## src/rtl/gshare_predictor_if.sv

```systemverilog
// rtl/gshare_predictor_if.sv - fetch-query and writeback-train signal bundle for gshare_predictor
interface gshare_predictor_if #(
  parameter int HIST_W = 4
);
  logic [15:0]       PC_if;
  logic              predict_req;
  logic              predict_taken;
  logic [HIST_W-1:0] branch_hist_if;
  logic              ready;
  logic              update_valid;
  logic [15:0]       PC_wb;
  logic [HIST_W-1:0] branch_hist_wb;
  logic              taken_wb;
  logic              mispredict_wb;

  modport master (
    output PC_if, predict_req, update_valid, PC_wb, branch_hist_wb, taken_wb, mispredict_wb,
    input  predict_taken, branch_hist_if, ready
  );

  modport slave (
    input  PC_if, predict_req, update_valid, PC_wb, branch_hist_wb, taken_wb, mispredict_wb,
    output predict_taken, branch_hist_if, ready
  );
endinterface

```

## src/rtl/gshare_predictor.sv

```systemverilog
// rtl/gshare_predictor.sv - gshare direction predictor with speculative history and post-reset table init
module gshare_predictor #(
  parameter int HIST_W     = 4,
  parameter int INDEX_BITS = 5,
  parameter int CTR_W      = 2
) (
  input  logic               clk,
  input  logic               reset,
  input  logic               enable,
  gshare_predictor_if.slave  bus
);
  localparam int              DEPTH    = 1 << INDEX_BITS;
  localparam logic [CTR_W-1:0] CTR_WNT = {1'b0, {(CTR_W-1){1'b1}}};
  localparam logic [CTR_W-1:0] CTR_MAX = {CTR_W{1'b1}};

  typedef enum logic {INIT, RUN} state_t;

  state_t                  state, state_nxt;
  logic [INDEX_BITS-1:0]   init_ptr;
  logic [HIST_W-1:0]       spec_hist, hist_nxt;
  logic [CTR_W-1:0]        ctr_table [DEPTH];
  logic [INDEX_BITS-1:0]   pred_idx, upd_idx, wr_idx;
  logic [CTR_W-1:0]        pred_ctr, upd_ctr, wr_data;
  logic                    wr_en;
  logic                    unused_pc_bits;

  function automatic logic [INDEX_BITS-1:0] table_idx(input logic [15:0] pc,
                                                      input logic [HIST_W-1:0] h);
    return pc[INDEX_BITS:1] ^ (INDEX_BITS'(h) << (INDEX_BITS - HIST_W));
  endfunction

  assign pred_idx = table_idx(bus.PC_if, spec_hist);
  assign upd_idx  = table_idx(bus.PC_wb, bus.branch_hist_wb);
  assign pred_ctr = ctr_table[pred_idx];
  assign upd_ctr  = ctr_table[upd_idx];

  assign bus.ready          = (state == RUN);
  assign bus.predict_taken  = pred_ctr[CTR_W-1] & bus.ready;
  assign bus.branch_hist_if = spec_hist;

  assign unused_pc_bits = ^{bus.PC_if[15:INDEX_BITS+1], bus.PC_if[0],
                            bus.PC_wb[15:INDEX_BITS+1], bus.PC_wb[0]};

  always_ff @(posedge clk or negedge reset) begin
    if (!reset) begin
      state     <= INIT;
      init_ptr  <= '0;
      spec_hist <= '0;
    end else begin
      state     <= state_nxt;
      spec_hist <= hist_nxt;
      if (state == INIT) init_ptr <= init_ptr + 1'b1;
    end
  end

  always_comb begin
    state_nxt = state;
    hist_nxt  = spec_hist;
    wr_en     = 1'b0;
    wr_idx    = init_ptr;
    wr_data   = CTR_WNT;
    case (state)
      INIT: begin
        wr_en = 1'b1;
        if (&init_ptr) state_nxt = RUN;
      end
      RUN: begin
        if (bus.update_valid && enable) begin
          wr_idx = upd_idx;
          if (bus.taken_wb && upd_ctr != CTR_MAX) begin
            wr_en   = 1'b1;
            wr_data = upd_ctr + CTR_W'(1);
          end else if (!bus.taken_wb && upd_ctr != '0) begin
            wr_en   = 1'b1;
            wr_data = upd_ctr - CTR_W'(1);
          end
        end
        // Repair from the resolved branch's own history outranks this cycle's speculative shift.
        if (bus.update_valid && bus.mispredict_wb)
          hist_nxt = {bus.branch_hist_wb[HIST_W-2:0], bus.taken_wb};
        else if (bus.predict_req)
          hist_nxt = {spec_hist[HIST_W-2:0], bus.predict_taken};
      end
      default: state_nxt = INIT;
    endcase
  end

  // Counter storage has no reset; INIT fills it before it is ever trusted.
  always_ff @(posedge clk) begin
    if (wr_en) ctr_table[wr_idx] <= wr_data;
  end
endmodule

```

## src/flat_wrapper.sv

```systemverilog
// flat-port wrapper written by rule: the top's interface ports become plain ports
module gshare_predictor_flat 
#(
  parameter int HIST_W     = 4,
  parameter int INDEX_BITS = 5,
  parameter int CTR_W      = 2
)
  (clk, reset, enable, bus_PC_if, bus_predict_req, bus_update_valid, bus_PC_wb, bus_branch_hist_wb, bus_taken_wb, bus_mispredict_wb, bus_predict_taken, bus_branch_hist_if, bus_ready);
  gshare_predictor_if #(.HIST_W(HIST_W)) bus_i ();
  input  logic clk;
  input  logic reset;
  input  logic enable;
  input wire logic [$bits(bus_i.PC_if)-1:0] bus_PC_if;
  input wire logic [$bits(bus_i.predict_req)-1:0] bus_predict_req;
  input wire logic [$bits(bus_i.update_valid)-1:0] bus_update_valid;
  input wire logic [$bits(bus_i.PC_wb)-1:0] bus_PC_wb;
  input wire logic [$bits(bus_i.branch_hist_wb)-1:0] bus_branch_hist_wb;
  input wire logic [$bits(bus_i.taken_wb)-1:0] bus_taken_wb;
  input wire logic [$bits(bus_i.mispredict_wb)-1:0] bus_mispredict_wb;
  output wire logic [$bits(bus_i.predict_taken)-1:0] bus_predict_taken;
  output wire logic [$bits(bus_i.branch_hist_if)-1:0] bus_branch_hist_if;
  output wire logic [$bits(bus_i.ready)-1:0] bus_ready;
  assign bus_i.PC_if = bus_PC_if;
  assign bus_i.predict_req = bus_predict_req;
  assign bus_i.update_valid = bus_update_valid;
  assign bus_i.PC_wb = bus_PC_wb;
  assign bus_i.branch_hist_wb = bus_branch_hist_wb;
  assign bus_i.taken_wb = bus_taken_wb;
  assign bus_i.mispredict_wb = bus_mispredict_wb;
  assign bus_predict_taken = bus_i.predict_taken;
  assign bus_branch_hist_if = bus_i.branch_hist_if;
  assign bus_ready = bus_i.ready;
  gshare_predictor #(.HIST_W(HIST_W), .INDEX_BITS(INDEX_BITS), .CTR_W(CTR_W)) u_core (.clk(clk), .reset(reset), .enable(enable), .bus(bus_i));
endmodule
```

## config.mk

```make
export PLATFORM = asap7
export DESIGN_NAME = gshare_predictor_flat
export DESIGN_NICKNAME = d
export VERILOG_FILES = /design/src/rtl/gshare_predictor_if.sv /design/src/rtl/gshare_predictor.sv /design/src/flat_wrapper.sv
export SDC_FILE = /design/constraint.sdc
export NUM_CORES = 1
export LEC_CHECK = 0
export ABC_AREA = 0
export BUFFER_PORTS_ARGS = -buffer_cell BUFx4_ASAP7_75t_R
export CAP_MARGIN = 20
export CORE_MARGIN = 1
export CORE_UTILIZATION = 25
export CORNER = TC
export DETAILED_ROUTE_END_ITERATION = 8
export PLACE_DENSITY = 0.45
export SKIP_CTS_REPAIR_TIMING = 1
export SYNTH_ARGS = -nofsm -noshare
export SYNTH_HDL_FRONTEND = slang
export SYNTH_SLANG_ARGS = --single-unit
```

## constraint.sdc

```tcl
# times in ps, capacitances in fF
create_clock -name clk -period 615 [get_ports clk]
set_clock_uncertainty 10 [all_clocks]
set_input_delay 0 -clock clk [delete_from_list [all_inputs] [get_ports clk]]
set_output_delay 0 -clock clk [all_outputs]
set_load 2 [all_outputs]
```

# ---- Word level (Yosys, flattened, before mapping)
# Memory sizes are Yosys's and may differ from the RTL's.
# Cells that the tools add are included.
dict set report word_totals {
  register_bits 10
  in_bits 43
  output_inout_bits 6
  mem_count 1
  wordCells 37
  ram_bits 64
}
# name words word_bits read_ports rd_ports_with_merged_regs wr line
set mem_list {}
lappend mem_list {u_core.ctr_table 32 2 2 0 1 gshare_predictor.sv:21} ;# logic [CTR_W-1:0] ctr_table [DEPTH];
dict set report classes {
  n_bitwise 4
  n_mux 16
  n_reduce_logical 9
  n_addsub 3
  eq_ne 1
}
# operator n
set op_table {}
lappend op_table {{2-to-1 mux 5 bit} 2}
lappend op_table {{bitwise XOR 5 bit} 2}
lappend op_table {{2-to-1 mux 2 bit} 4}
lappend op_table {{2-to-1 mux 4 bit} 2}
lappend op_table {{2-to-1 mux 1 bit} 7}
lappend op_table {{adder 5 x 1 -> 5 bit (second input constant)} 1}
lappend op_table {{AND reduction 5 bit} 1}
lappend op_table {{logical AND 1 bit} 4}
lappend op_table {{nonzero test 2 bit} 2}
lappend op_table {{adder 2 x 1 -> 2 bit (second input constant)} 1}
lappend op_table {{inequality test 2 bit (second input constant)} 1}
lappend op_table {{one-hot mux 1 bit (2 select lines)} 1}
lappend op_table {{AND reduction 2 bit} 1}
lappend op_table {{subtractor 2 x 1 -> 2 bit (second input constant)} 1}
lappend op_table {{bitwise AND 1 bit} 1}
lappend op_table {{zero test 1 bit} 1}
lappend op_table {{inverter 1 bit} 1}

# ---- Longest topological paths before layout
# Gate-level depths: netlist of the first run.
# An unclocked memory read counts as a cell.
dict set report logic_depth {
  word_depth 10
  ltp_mapped 12
  mapped_depth_nobuf 9
}

# ---- Worst setup path after synthesis of the first run
# OpenSTA, ideal clock, no wires.
dict set report synth_path {
  path_kind {flip-flop to flip-flop}
  from {register u_core.spec_hist[0] (netlist: u_core.bus.branch_hist_if[0])}
  to {register u_core.spec_hist[0] (netlist: u_core.bus.branch_hist_if[0])}
  path_stages_with_launch 11
  synth_period_minus_slack_ps 384.7
  path_buffers 1
  slack_ps 230.3
  arrival_time_ps 354.0
  required_time_ps 584.3
  setup_ps 20.7
  path_cell_list {DFFASRHQNx1 > XOR2x2 > BUFx2 > AND2x2 > OR3x1 > OA211x2 > OR3x1 > NAND3x1 > AND3x1 > AO32x1 > AO22x1}
}
dict set report synth_via {
  elab_chain_len 5
}
# element line
set synth_lines {}
lappend synth_lines {{start: declaration} gshare_predictor.sv:20} ;# logic [HIST_W-1:0] spec_hist, hist_nxt;
lappend synth_lines {{start signal: assignment} gshare_predictor.sv:51} ;# spec_hist <= hist_nxt;
lappend synth_lines {{bitwise XOR 5 bit} gshare_predictor.sv:29} ;# return pc[INDEX_BITS:1] ^ (INDEX_BITS'(h) << (INDEX_BITS - HIST_W));
lappend synth_lines {{memory read (32 x 2 bit)} n/a}
lappend synth_lines {{bitwise AND 1 bit} gshare_predictor.sv:38} ;# assign bus.predict_taken = pred_ctr[CTR_W-1] & bus.ready;
lappend synth_lines {{via bus_predict_taken} flat_wrapper.sv:20} ;# output wire logic [$bits(bus_i.predict_taken)-1:0] bus_predict_taken;
lappend synth_lines {{2-to-1 mux 4 bit} gshare_predictor.sv:81} ;# else if (bus.predict_req)
lappend synth_lines {{2-to-1 mux 4 bit} gshare_predictor.sv:79} ;# if (bus.update_valid && bus.mispredict_wb)
# The timed path passes the listed nets, and every way through them passes these cells. The select of a mux whose other input is x is not followed.
# A chain may end at the register's enable or synchronous reset.

# ---- Final worst setup path of the first run
dict set report layout_path {
  from {input bus_branch_hist_wb[0]}
  to {memory u_core.ctr_table[24][1]}
}
dict set report layout_via {
  elab_chain_len 10
  elab_cells_between_ends 20
  cone_classes {add/sub (2); eq/ne (1); mux (12); bitwise (1); reduce/logical (3); memory (1)}
}
# element line
set layout_lines {}
lappend layout_lines {{start: declaration} flat_wrapper.sv:17} ;# input wire logic [$bits(bus_i.branch_hist_wb)-1:0] bus_branch_hist_wb;
lappend layout_lines {{bitwise XOR 5 bit (*)} gshare_predictor.sv:29}
lappend layout_lines {{memory read (32 x 2 bit)} n/a}
lappend layout_lines {{nonzero test 2 bit} gshare_predictor.sv:73} ;# end else if (!bus.taken_wb && upd_ctr != '0) begin
lappend layout_lines {{logical AND 1 bit} gshare_predictor.sv:73}
lappend layout_lines {{2-to-1 mux 1 bit} gshare_predictor.sv:73}
lappend layout_lines {{2-to-1 mux 1 bit} gshare_predictor.sv:70} ;# if (bus.taken_wb && upd_ctr != CTR_MAX) begin
lappend layout_lines {{2-to-1 mux 1 bit} gshare_predictor.sv:68} ;# if (bus.update_valid && enable) begin
lappend layout_lines {{one-hot mux 1 bit (2 select lines)} gshare_predictor.sv:62} ;# case (state)
lappend layout_lines {{2-to-1 mux 1 bit} gshare_predictor.sv:90} ;# if (wr_en) ctr_table[wr_idx] <= wr_data;
lappend layout_lines {{2-to-1 mux 1 bit (implied by the code)} gshare_predictor.sv:90}
lappend layout_lines {{end: declaration} gshare_predictor.sv:21}
# Every way passes the cells marked *; elsewhere a longest branch is shown, timed or not.

==> summary.log, run 1 <==
[status] run status completed
[worst_setup_path] slowest stage delay, CP 88 ps
[synth] sequential share of the synthesized area 30.3%
[clock_tree] clock-pin slew on the worst setup and hold paths 25 ps
[route] wire length on M3 902 um
[synth] Warnings, synthesis 1
[worst_setup_path] worst-path cell chain BUFx2 -> BUFx4 -> XOR2x2 -> OA211x2 -> AOI211x1 -> OR4x1 -> AO32x2 -> OR3x1 -> AO31x2 -> BUFx10 -> NAND2x1 -> OAI21x1
[synth] share of synthesized cell area in full adder, half adder and majority cells 0%
[floorplanning] number of standard-cell rows in the floorplan 63
[synth] synthesized area per cell 0.137 um2
[route] wire length per cell after detailed routing 2.44 um
[sta] worst slew margin relative to its limit 8.91%
[synth] area of the mapped netlist 74.2 um2
[worst_setup_path] type of element capturing the critical path flop
[worst_setup_path] Crit Path Class in2reg
[global_routing] maximum number of pins on one net before global-route repair 96
[min_path] Hold/Removal Path Class in2async
[worst_setup_path] number of buffer and inverter instances along the worst setup path 3
[finish] number of cells in the finished layout apart from fillers 704
[synth] area fraction in compound gates after synthesis 29.4%
[worst_setup_path] Worst EP arrival 546 ps
[placement] Port Buffer Count 26
[worst_setup_path] critical path required time 662 ps
[finish] post-synthesis to final-layout area growth 10.1%
[floorplanning] floorplan die area 370 um2
[clock_tree] Root Driver BUFx4_ASAP7_75t_R
[finish] Fillers 1,262
[sta] share of the clock period used by the worst path 81.1%
[synth] number of flip-flops and latches in the synthesized netlist 74
[route] remaining antenna violation count after routing 0
[synth] post-synthesis async set-or-reset flop share 13.5%
[synth] Gate Count Post-Synth 541
[synth] Yosys cell types 36
[sta] total negative setup slack 0 ps
[route] number of vias in the routed layout 5,120
[floorplanning] Placeable Area 292 um2
[sta] final number of setup-violating endpoints 0
[sta] total count of max-transition violations in the final report 0
[synth] Most used DFF post-synth DFFHQNx1_ASAP7_75t_R
[global_routing] final global-route overflow total 0
[worst_setup_path] critical path startpoint category input port
[clock_tree] TritonCTS clock tree built
[worst_setup_path] maximum net fanout on the critical path 95
[power] maximum resistive drop on vdd 1.42 mV
[worst_setup_path] cell depth of the worst flop-to-flop path 10
[worst_setup_path] CP max stage cell XOR2x2_ASAP7_75t_R
[sta] Tmin final 498 ps
[floorplanning] num ports 49
[clock_tree] depth of the CTS H-tree 3
[synth] largest family of logic cells by synthesized area compound AO/OA/AOI/OAI gates
[global_routing] via count of the first global-routing pass 4,631
[clock_tree] count of clock tree sinks 74
[worst_setup_path] Reg-to-Reg Start u_core.ctr_table[17][1]$_DFFE_PP_
[finish] number of nets at the end of the flow 616
[clock_tree] number of buffers on the longest clock path 2
[job] number of max-cap violations 0
[global_routing] wire length of the first global-routing pass 2580 um
[route] count of routing violations after the opening detailed-route iteration 141
[global_routing] overall global routing resource usage 5.71%
[synth] area fraction in and, or, nand and nor cells after synthesis 29.4%
[worst_setup_path] capture instance of the worst register-to-register path u_core.ctr_table[24][1]$_DFFE_PP_
[finish] ant diodes 0
[floorplanning] overall die height 19.2 um
[synth] area share of xor/xnor cells in the synthesized design 3.91%
[route] drt drc 0
[route] wl on M2 693 um
[sta] worst-case hold slack 3.27 ps
[worst_setup_path] worst-case register-to-register setup slack 117 ps
[route] total routed wirelength 1720 um
[placement] half-perimeter wire length after detailed placement 1170 um
[route] Routed M4 length 76 um
[placement] weighted congestion at the end of routability-driven global placement 0.567
[worst_setup_path] critical path's top delay family simple AND/OR/NAND/NOR gates
[sta] Worst-Margin Slew 291 ps
[power] Static Leakage 68.7 nW
[finish] proportion of layout cells with a drive suffix above 1 36.5%
[sta] top achievable clock speed 2.01 GHz
[placement] cell total after placement 666
[sta] final hold violation count 0
[power] power per standard cell area 4910 nW/um2
[clock_tree] TritonCTS buffer count 9
[sta] RSZ-0062 raised after global routing false
[floorplanning] overall die width 19.2 um
[route] detailed-routing iteration count for the pre-antenna-repair pass 4
[clock_tree] insertion delay of the later-clocked pin in the worst-skew pair 66 ps
[route] vias per inst 7.27
[floorplanning] initial core utilization 25.4%
[synth_stat cells (all sizes together), types with 8 or more instances]
cell type | instances | share of area (%)
AND2 | 47 | 5.5
AND3 | 30 | 3.5
AND4 | 16 | 2.2
AO21 | 31 | 3.7
AO31 | 16 | 5.0
AO33 | 8 | 1.6
AOI21 | 36 | 5.7
BUF | 40 | 5.3
DFFASRHQN | 10 | 5.1
DFFHQN | 64 | 25
INV | 27 | 1.6
NAND2 | 72 | 9.0
NAND3 | 18 | 6.4
OA21 | 8 | 1.1
OA211 | 23 | 3.6
OAI21 | 38 | 6.0
OR3 | 14 | 1.7
XNOR2 | 8 | 1.7
XOR2 | 10 | 2.2
[per-stage QoR]
step                setup slack (ps)  util [%]  total power [mW]  instance area, um2
finish                           117      28.0             0.401                81.7
global route                     118      28.0             0.414                81.7
detailed placement               130      26.5             0.270                77.6
CTS                              176      27.4             0.400                80.1
floorplan                        230         -             0.253                74.6
global placement                 132      26.5             0.270                77.6
[sequential cells by signal, summed over array words and instances, names as in the netlist]
name                       cells
u_core.bus.branch_hist_if      4
u_core.bus.ready               1
u_core.ctr_table              64
u_core.init_ptr                5
[cell usage in the layout, fill, tap and decap left out, types with 2 or more instances in the layout]
cell type                netlist  routed
AND2x2_ASAP7_75t_R            47      47
AND3x1_ASAP7_75t_R            30      30
AND4x1_ASAP7_75t_R            16      16
AO21x1_ASAP7_75t_R            31      31
AO22x1_ASAP7_75t_R             4       4
AO31x2_ASAP7_75t_R            16      16
AO32x1_ASAP7_75t_R             4       4
AO32x2_ASAP7_75t_R             2       2
AO33x2_ASAP7_75t_R             8       8
AOI211x1_ASAP7_75t_R           4       4
AOI21x1_ASAP7_75t_R           36      36
BUFx10_ASAP7_75t_R             0       3
BUFx2_ASAP7_75t_R             28      22
BUFx24_ASAP7_75t_R             0       2
BUFx4_ASAP7_75t_R              0      35
BUFx6f_ASAP7_75t_R             3       2
DFFASRHQNx1_ASAP7_75t_R       10      10
DFFHQNx1_ASAP7_75t_R          64      64
INVx1_ASAP7_75t_R             26      26
INVx5_ASAP7_75t_R              0       2
NAND2x1_ASAP7_75t_R           66      66
NAND2x2_ASAP7_75t_R            6       6
NAND3x1_ASAP7_75t_R            4       4
NAND3x2_ASAP7_75t_R           14      14
NOR2x1_ASAP7_75t_R             5       5
OA211x2_ASAP7_75t_R           23      23
OA21x2_ASAP7_75t_R             8       8
OAI21x1_ASAP7_75t_R           38      38
OR3x1_ASAP7_75t_R             14      14
OR4x1_ASAP7_75t_R              2       2
TIEHIx1_ASAP7_75t_R            1      10
XNOR2x2_ASAP7_75t_R            7       7
XOR2x2_ASAP7_75t_R            10      10
[worst min-delay path, cell delays in order]
cell,delay (ps)
BUFx2_ASAP7_75t_R,13
BUFx2_ASAP7_75t_R,15
BUFx2_ASAP7_75t_R,16
BUFx4_ASAP7_75t_R,21
BUFx2_ASAP7_75t_R,16
BUFx2_ASAP7_75t_R,31
[final cells by class]
cell class | count | area (um2) | area share, %
inverters | 27 | 1.20 | 1.46
clock inverters | 2 | 0.204 | 0.250
multi-input cells | 399 | 46.6 | 57.0
tie cells | 10 | 0.437 | 0.536
flip-flops and latches | 74 | 22.5 | 27.5
well taps | 126 | 3.67 | 4.50
clock buffers | 14 | 2.32 | 2.84
repair buffers | 52 | 4.84 | 5.93
[worst max path at each step]
| stage | slack, ps | to | cells past startpoint | start |
|---|---|---|---|---|
| global route | 118 | u_core.ctr_table[24][1]$_DFFE_PP_ | 10 | u_core.ctr_table[17][1]$_DFFE_PP_ |
| floorplan | 230 | u_core.bus.branch_hist_if[0]$_DFFE_PN0P_ | 10 | u_core.bus.branch_hist_if[0]$_DFFE_PN0P_ |
| finish | 117 | u_core.ctr_table[24][1]$_DFFE_PP_ | 12 | bus_branch_hist_wb[0] |
| CTS | 176 | bus_predict_taken | 8 | u_core.bus.branch_hist_if[0]$_DFFE_PN0P_ |
| detailed placement | 130 | u_core.ctr_table[16][1]$_DFFE_PP_ | 11 | bus_branch_hist_wb[0] |
| global placement | 132 | u_core.ctr_table[1][1]$_DFFE_PP_ | 11 | bus_branch_hist_wb[0] |
[cell families (layout without fill, tap and decap cells)]
kind of cell	Yosys count	after routing
XOR/XNOR	18	18
other	1	10
buffers and inverters	67	95
AO/OA/AOI/OAI	175	175
AND/OR/NAND/NOR	206	206
flip-flops	74	74
[per-layer routing]
layer / part of all wire (%) / vias to the layer above / global-route usage, %
M1: - / 1958 / -
M2: 40 / 2932 / 13.1
M3: 53 / 191 / 12.0
M4: 4.4 / 39 / 1.05
M5: 2.5 / 0 / 1.46
M6: 0 / 0 / 0
M7: 0 / - / 0
[power breakdown]
part	leakage [nW]	switching (mW)	internal, mW
logic	49.8	0.0674	0.0558
clock network	3.51	0.0563	0.0771
registers	15.4	0.00360	0.141
(Power assumes the default switching activity.)
==> run 2, diff against run 1 <==
--- a/config.mk
+++ b/config.mk
@@ -12,7 +12,7 @@
 export CORE_UTILIZATION = 25
 export CORNER = TC
 export DETAILED_ROUTE_END_ITERATION = 8
-export PLACE_DENSITY = 0.45
+export PLACE_DENSITY = 0.47
 export SKIP_CTS_REPAIR_TIMING = 1
 export SYNTH_ARGS = -nofsm -noshare
 export SYNTH_HDL_FRONTEND = slang
==> constraint.sdc (replaced) <==
# times in ps, capacitances in fF
create_clock -name clk -period 420 [get_ports clk]
set_clock_uncertainty 10 [all_clocks]
set_input_delay 0 -clock clk [delete_from_list [all_inputs] [get_ports clk]]
set_output_delay 0 -clock clk [all_outputs]
set_load 2 [all_outputs]
==> run 2 against run 1 <==
- worst setup slack lost 110 ps
- flip-flop and latch count did not move
- clock-buffer cell count decreased by 1
- utilization up 0.50 points
- first-iteration DRC count fell by 53%
- die area unchanged
- sequential share of layout area shrank 0.48 points
- critical path depth decreased by 3
- global-route usage hardly changed
- final area is 1.8% higher
- highest routed layer unchanged
==> summary.log, run 2 (synthesis gave the netlist of run 1 again) <==
[status] run status completed
[worst_setup_path] critical path required time 410 ps
[global_routing] overall global routing resource usage 5.70%
[worst_setup_path] worst-case register-to-register setup slack 20 ps
[clock_tree] TritonCTS buffer count 9
[power] share of total power consumed by net switching 33.3%
[floorplanning] overall die width 19.2 um
[placement] Port Buffer Count 26
[worst_setup_path] start point of the critical path u_core.bus.branch_hist_if[0]$_DFFE_PN0P_
[route] vias per inst 7.22
[sta] total count of max-transition violations in the final report 0
[finish] leading cell types in the layout, fill and taps excluded 66 x NAND2x1_ASAP7_75t_R, 64 x DFFHQNx1_ASAP7_75t_R, 47 x AND2x2_ASAP7_75t_R
[power] Net Switching 0.182 mW
[power] final total power 0.548 mW
[sta] RSZ-0062 raised after global routing true
[min_path] Hold/Removal Path Class in2async
[power] combinational group share of total power 34.5%
[clock_tree] clock-pin slew on the worst setup and hold paths 25 ps
[clock_tree] number of buffers on the longest clock path 2
[worst_setup_path] Crit Path Class reg2out
[sta] final number of setup-violating endpoints 0
[floorplanning] overall die height 19.2 um
[route] number of vias in the routed layout 5,252
[global_routing] via count of the first global-routing pass 4,807
[worst_setup_path] cell depth of the worst flop-to-flop path 11
[worst_setup_path] maximum net fanout on the critical path 14
[floorplanning] initial core utilization 25.4%
[route] wl on M2 708 um
[placement] half-perimeter wire length after detailed placement 1220 um
[route] Routed M4 length 84 um
[route] wire length per cell after detailed routing 2.36 um
[clock_tree] Root Driver BUFx4_ASAP7_75t_R
[power] Clk pwr share 26.8%
[power] internal power 0.365 mW
[floorplanning] Placeable Area 292 um2
[sta] Tmin final 416 ps
[floorplanning] floorplan die area 370 um2
[clock_tree] insertion delay of the later-clocked pin in the worst-skew pair 66 ps
[finish] max reg flops 64
[worst_setup_path] capture instance of the worst register-to-register path u_core.bus.branch_hist_if[0]$_DFFE_PN0P_
[route] total routed wirelength 1710 um
[floorplanning] number of standard-cell rows in the floorplan 63
[global_routing] final global-route overflow total 0
[worst_setup_path] Worst EP arrival 406 ps
[finish] post-synthesis to final-layout area growth 12.0%
[power] maximum resistive drop on vdd 1.42 mV
[route] remaining antenna violation count after routing 0
[finish] proportion of layout cells with a drive suffix above 1 38.9%
[sta] final hold violation count 0
[global_routing] maximum number of pins on one net before global-route repair 40
[sta] total negative setup slack 0 ps
[power] power per standard cell area 6590 nW/um2
[sta] share of the clock period used by the worst path 98.9%
[finish] leading cell type in the layout, fill and taps excluded NAND2x1_ASAP7_75t_R
[finish] ant diodes 0
[clock_tree] depth of the CTS H-tree 3
[worst_setup_path] Critical Path End bus_predict_taken
[finish] number of nets at the end of the flow 639
[clock_tree] TritonCTS clock tree built
[sta] worst slew margin relative to its limit 66.9%
[worst_setup_path] type of element capturing the critical path output port
[route] count of routing violations after the opening detailed-route iteration 66
[sta] Worst-Margin Slew 106 ps
[job] number of max-cap violations 0
[finish] register ranked first by flip-flop count u_core.ctr_table
[clock_tree] count of clock tree sinks 74
[route] detailed-routing iteration count for the pre-antenna-repair pass 4
[power] Static Leakage 71.1 nW
[floorplanning] num ports 49
[global_routing] wire length of the first global-routing pass 2600 um
[route] wire length on M3 888 um
[power] proportion of power drawn by flip-flops and latches 38.7%
[worst_setup_path] Reg-to-Reg Start u_core.bus.branch_hist_if[0]$_DFFE_PN0P_
[worst_setup_path] critical path startpoint category flop
[route] drt drc 0
[placement] weighted congestion at the end of routability-driven global placement 0.556
[sta] top achievable clock speed 2.41 GHz
## run 2: cell types whose count changed in the layout (fill, tap and decap cells not counted)
cell	change
INVx5_ASAP7_75t_R	-2
BUFx4f_ASAP7_75t_R	+1
BUFx24_ASAP7_75t_R	-2
BUFx6f_ASAP7_75t_R	+4
BUFx2_ASAP7_75t_R	+3
INVx3_ASAP7_75t_R	+3
BUFx3_ASAP7_75t_R	+16
## run 2: metal layers
metal	up-vias	global-route usage, %	part of all wire [%]
M7	-	0	0
M6	0	0	0
M5	0	1.27	1.9
M4	39	1.41	4.9
M3	222	11.9	52
M2	2986	12.9	41
M1	2005	-	-
## run 2: layout make-up
| type | instances | area (um2) |
|---|---|---|
| clock buffers | 13 | 1.56 |
| clock inverters | 3 | 0.219 |
| fillers | 1289 | 209 |
| inverters | 27 | 1.20 |
| multi-input cells | 399 | 46.6 |
| flip-flops and latches | 74 | 22.5 |
| well taps | 126 | 3.67 |
| tie cells | 10 | 0.437 |
| repair buffers | 75 | 7.04 |
## run 2: worst max-delay path, stage by stage, from the launching register on
cell,delay [ps]
DFFASRHQNx1_ASAP7_75t_R,72
XOR2x2_ASAP7_75t_R,43
BUFx6f_ASAP7_75t_R,23
NAND2x1_ASAP7_75t_R,11
OA211x2_ASAP7_75t_R,35
OR3x1_ASAP7_75t_R,34
OA211x2_ASAP7_75t_R,38
OR3x1_ASAP7_75t_R,29
AND3x1_ASAP7_75t_R,19
BUFx4_ASAP7_75t_R,28
## run 2: how the worst min path moves through the flow
stage,from,endpoint,depth (start not counted)
final,reset,u_core.bus.branch_hist_if[2]$_DFFE_PN0P_,6
after global routing,reset,u_core.init_ptr[0]$_DFFE_PN0N_,6
after CTS,reset,u_core.bus.branch_hist_if[2]$_DFFE_PN0P_,1
after detailed placement,reset,u_core.init_ptr[3]$_DFFE_PN0N_,1
after global placement,reset,u_core.init_ptr[2]$_DFFE_PN0N_,1
after floorplan,reset,u_core.bus.branch_hist_if[0]$_DFFE_PN0P_,0
## run 2: power by group through the flow
stage	sequential, mW	combinational, mW	clock [mW]
after floorplan	0.220	0.151	0
after global placement	0.220	0.183	0
after detailed placement	0.220	0.183	0
after CTS	0.212	0.183	0.149
after global routing	0.212	0.198	0.155
final	0.212	0.189	0.147
## run 2: stage by stage
| stage | utilization (%) | instances | area, um2 | setup WS, ps | hold slack, ps |
|---|---|---|---|---|---|
| after floorplan | - | 550 | 74.6 | 35.3 | -31.2 |
| after detailed placement | 27.2 | 686 | 79.5 | 11.6 | -6.49 |
| after global routing | 28.5 | 727 | 83.1 | -7.51 | 4.34 |
| after global placement | 27.2 | 686 | 79.5 | 11.2 | -6.54 |
| after CTS | 27.8 | 702 | 81.3 | 2.94 | -81.1 |
| final | 28.5 | 727 | 83.1 | 4.48 | 4.00 |
==> run 3, diff against run 2 <==
==> constraint.sdc (replaced) <==
# times in ps, capacitances in fF
create_clock -name clk -period 420 [get_ports clk]
set_clock_uncertainty 10 [all_clocks]
set_input_delay 42 -clock clk [delete_from_list [all_inputs] [get_ports clk]]
set_output_delay 42 -clock clk [all_outputs]
set_load 2 [all_outputs]
==> run 3 against run 2 <==
- the flow now finishes with violations (negative setup slack)
- register-to-register slack worse by 3 ps
- maximum frequency is 8.7% lower
- total power is 4.3% higher
- sequential share of layout area hardly changed
==> summary.log, run 3 (synthesis gave the netlist of run 1 again) <==
[power] Static Leakage 72.5 nW
[worst_setup_path] number of buffer and inverter instances along the worst setup path 2
[worst_setup_path] maximum net fanout on the critical path 14
[clock_tree] Root Driver BUFx4_ASAP7_75t_R
[floorplanning] Placeable Area 292 um2
[sta] top achievable clock speed 2.20 GHz
[route] count of routing violations after the opening detailed-route iteration 73
[floorplanning] num ports 49
[clock_tree] clock-pin slew on the worst setup and hold paths 24 ps
[global_routing] maximum number of pins on one net before global-route repair 31
[clock_tree] depth of the CTS H-tree 3
[sta] share of the clock period used by the worst path 108%
[worst_setup_path] type of element capturing the critical path output port
[finish] max reg flops 64
[worst_setup_path] CP max stage cell DFFASRHQNx1_ASAP7_75t_R
[sta] final hold violation count 0
[sta] Worst-Margin Slew 106 ps
[worst_setup_path] Crit Path Class reg2out
[worst_setup_path] slowest stage delay, CP 73 ps
[worst_setup_path] critical path startpoint category flop
[sta] Tmin final 455 ps
[finish] ant diodes 0
[job] number of max-cap violations 0
[worst_setup_path] worst-path cell chain XOR2x2 -> BUFx6f -> NAND2x1 -> OA211x2 -> OR3x1 -> OA211x2 -> OR3x1 -> AND3x1 -> BUFx4
[clock_tree] TritonCTS buffer count 9
[global_routing] final global-route overflow total 0
[worst_setup_path] critical path required time 368 ps
[finish] leading cell type in the layout, fill and taps excluded NAND2x1_ASAP7_75t_R
[min_path] Hold/Removal Path Class in2async
[global_routing] overall global routing resource usage 5.84%
[placement] weighted congestion at the end of routability-driven global placement 0.542
[finish] number of cells in the finished layout apart from fillers 714
[floorplanning] floorplan die area 370 um2
[finish] number of nets at the end of the flow 626
[clock_tree] count of clock tree sinks 74
[route] drt drc 0
[route] vias per inst 7.21
[status] violated checks negative setup slack
[route] number of vias in the routed layout 5,150
[finish] leading cell types in the layout, fill and taps excluded 66 x NAND2x1_ASAP7_75t_R, 64 x DFFHQNx1_ASAP7_75t_R, 47 x AND2x2_ASAP7_75t_R
[worst_setup_path] critical path's top delay family simple AND/OR/NAND/NOR gates
[placement] Port Buffer Count 26
[finish] post-synthesis to final-layout area growth 12.2%
[floorplanning] overall die height 19.2 um
[sta] total count of max-transition violations in the final report 0
[power] power per standard cell area 6860 nW/um2
[global_routing] wire length of the first global-routing pass 2670 um
[global_routing] via count of the first global-routing pass 4,961
[power] final total power 0.571 mW
[placement] cell total after placement 695
[clock_tree] insertion delay of the later-clocked pin in the worst-skew pair 65 ps
[route] detailed-routing iteration count for the pre-antenna-repair pass 3
[clock_tree] TritonCTS clock tree built
[sta] RSZ-0062 raised after global routing true
[finish] proportion of layout cells with a drive suffix above 1 37.6%
[power] maximum resistive drop on vdd 1.47 mV
[sta] worst slew margin relative to its limit 67.0%
[worst_setup_path] Worst EP arrival 403 ps
[route] total routed wirelength 1720 um
[finish] register ranked first by flip-flop count u_core.ctr_table
[sta] smallest setup slack after layout -34.9 ps
[status] run status complete, but fails checks
[route] wire length per cell after detailed routing 2.41 um
[floorplanning] overall die width 19.2 um
[route] remaining antenna violation count after routing 0
[placement] half-perimeter wire length after detailed placement 1270 um
[floorplanning] initial core utilization 25.4%
[floorplanning] number of standard-cell rows in the floorplan 63
[sta] final number of setup-violating endpoints 1
[clock_tree] number of buffers on the longest clock path 2
## run 3: tightest hold or removal path, delay by kind of cell
kind	cells	cell delay [ps]
buffers and inverters	4	82
## run 3: report_power, final
part           switching (mW)  internal, mW  total (mW)
Clock                  0.0774        0.0905       0.168
Combinational           0.100        0.0912       0.191
Sequential            0.00524         0.207       0.212
Total                   0.183         0.388       0.571
## run 3: layout make-up
class / count / area [um2]
inverters: 27 / 1.20
fillers: 1311 / 209
tie cells: 10 / 0.437
repair buffers: 62 / 6.87
multi-input cells: 399 / 46.6
well taps: 126 / 3.67
clock buffers: 14 / 1.95
flip-flops and latches: 74 / 22.5
clock inverters: 2 / 0.146
## run 3: metal layers
metal	vias up	track usage, %	routed length (um)
M7	-	0	0
M1	1977	-	-
M6	0	0	0
M3	184	12.5	904
M5	0	1.42	32
M4	36	1.11	63
M2	2953	13.2	717
## run 3: through the flow
| stage | TNS, ps | worst slack (ps) | area (um2) | hold slack [ps] | util [%] |
|---|---|---|---|---|---|
| 5_1_grt | -49.5 | -49.5 | 83.3 | 12.2 | 28.5 |
| 2_1_floorplan | 0 | 35.3 | 74.6 | 10.8 | - |
| 6_report | -34.9 | -34.9 | 83.3 | 16.4 | 28.5 |
| 4_1_cts | -38.4 | -38.4 | 83.1 | -40.1 | 28.4 |
| 3_5_place_dp | -1132 | -24.5 | 81.0 | 35.6 | 27.7 |
| 3_3_place_gp | -944 | -20.9 | 81.0 | 35.5 | 27.7 |
## run 3: path summary, 6_finish.rpt
path | startpoint | end | slack [ps] | cells past startpoint
max in group asynchronous | reset | u_core.init_ptr[4]$_DFFE_PN0N_ | 365 | 4
worst min register to register | u_core.ctr_table[20][0]$_DFFE_PP_ | u_core.ctr_table[20][0]$_DFFE_PP_ | 43 | 1
worst min-delay path | reset | u_core.bus.branch_hist_if[2]$_DFFE_PN0P_ | 16 | 4
worst max register to register | u_core.ctr_table[17][1]$_DFFE_PP_ | u_core.ctr_table[14][1]$_DFFE_PP_ | 18 | 10
worst max-delay path | u_core.bus.branch_hist_if[0]$_DFFE_PN0P_ | bus_predict_taken | -35 | 9
min in group clk | bus_branch_hist_wb[1] | u_core.bus.branch_hist_if[2]$_DFFE_PN0P_ | 17 | 3
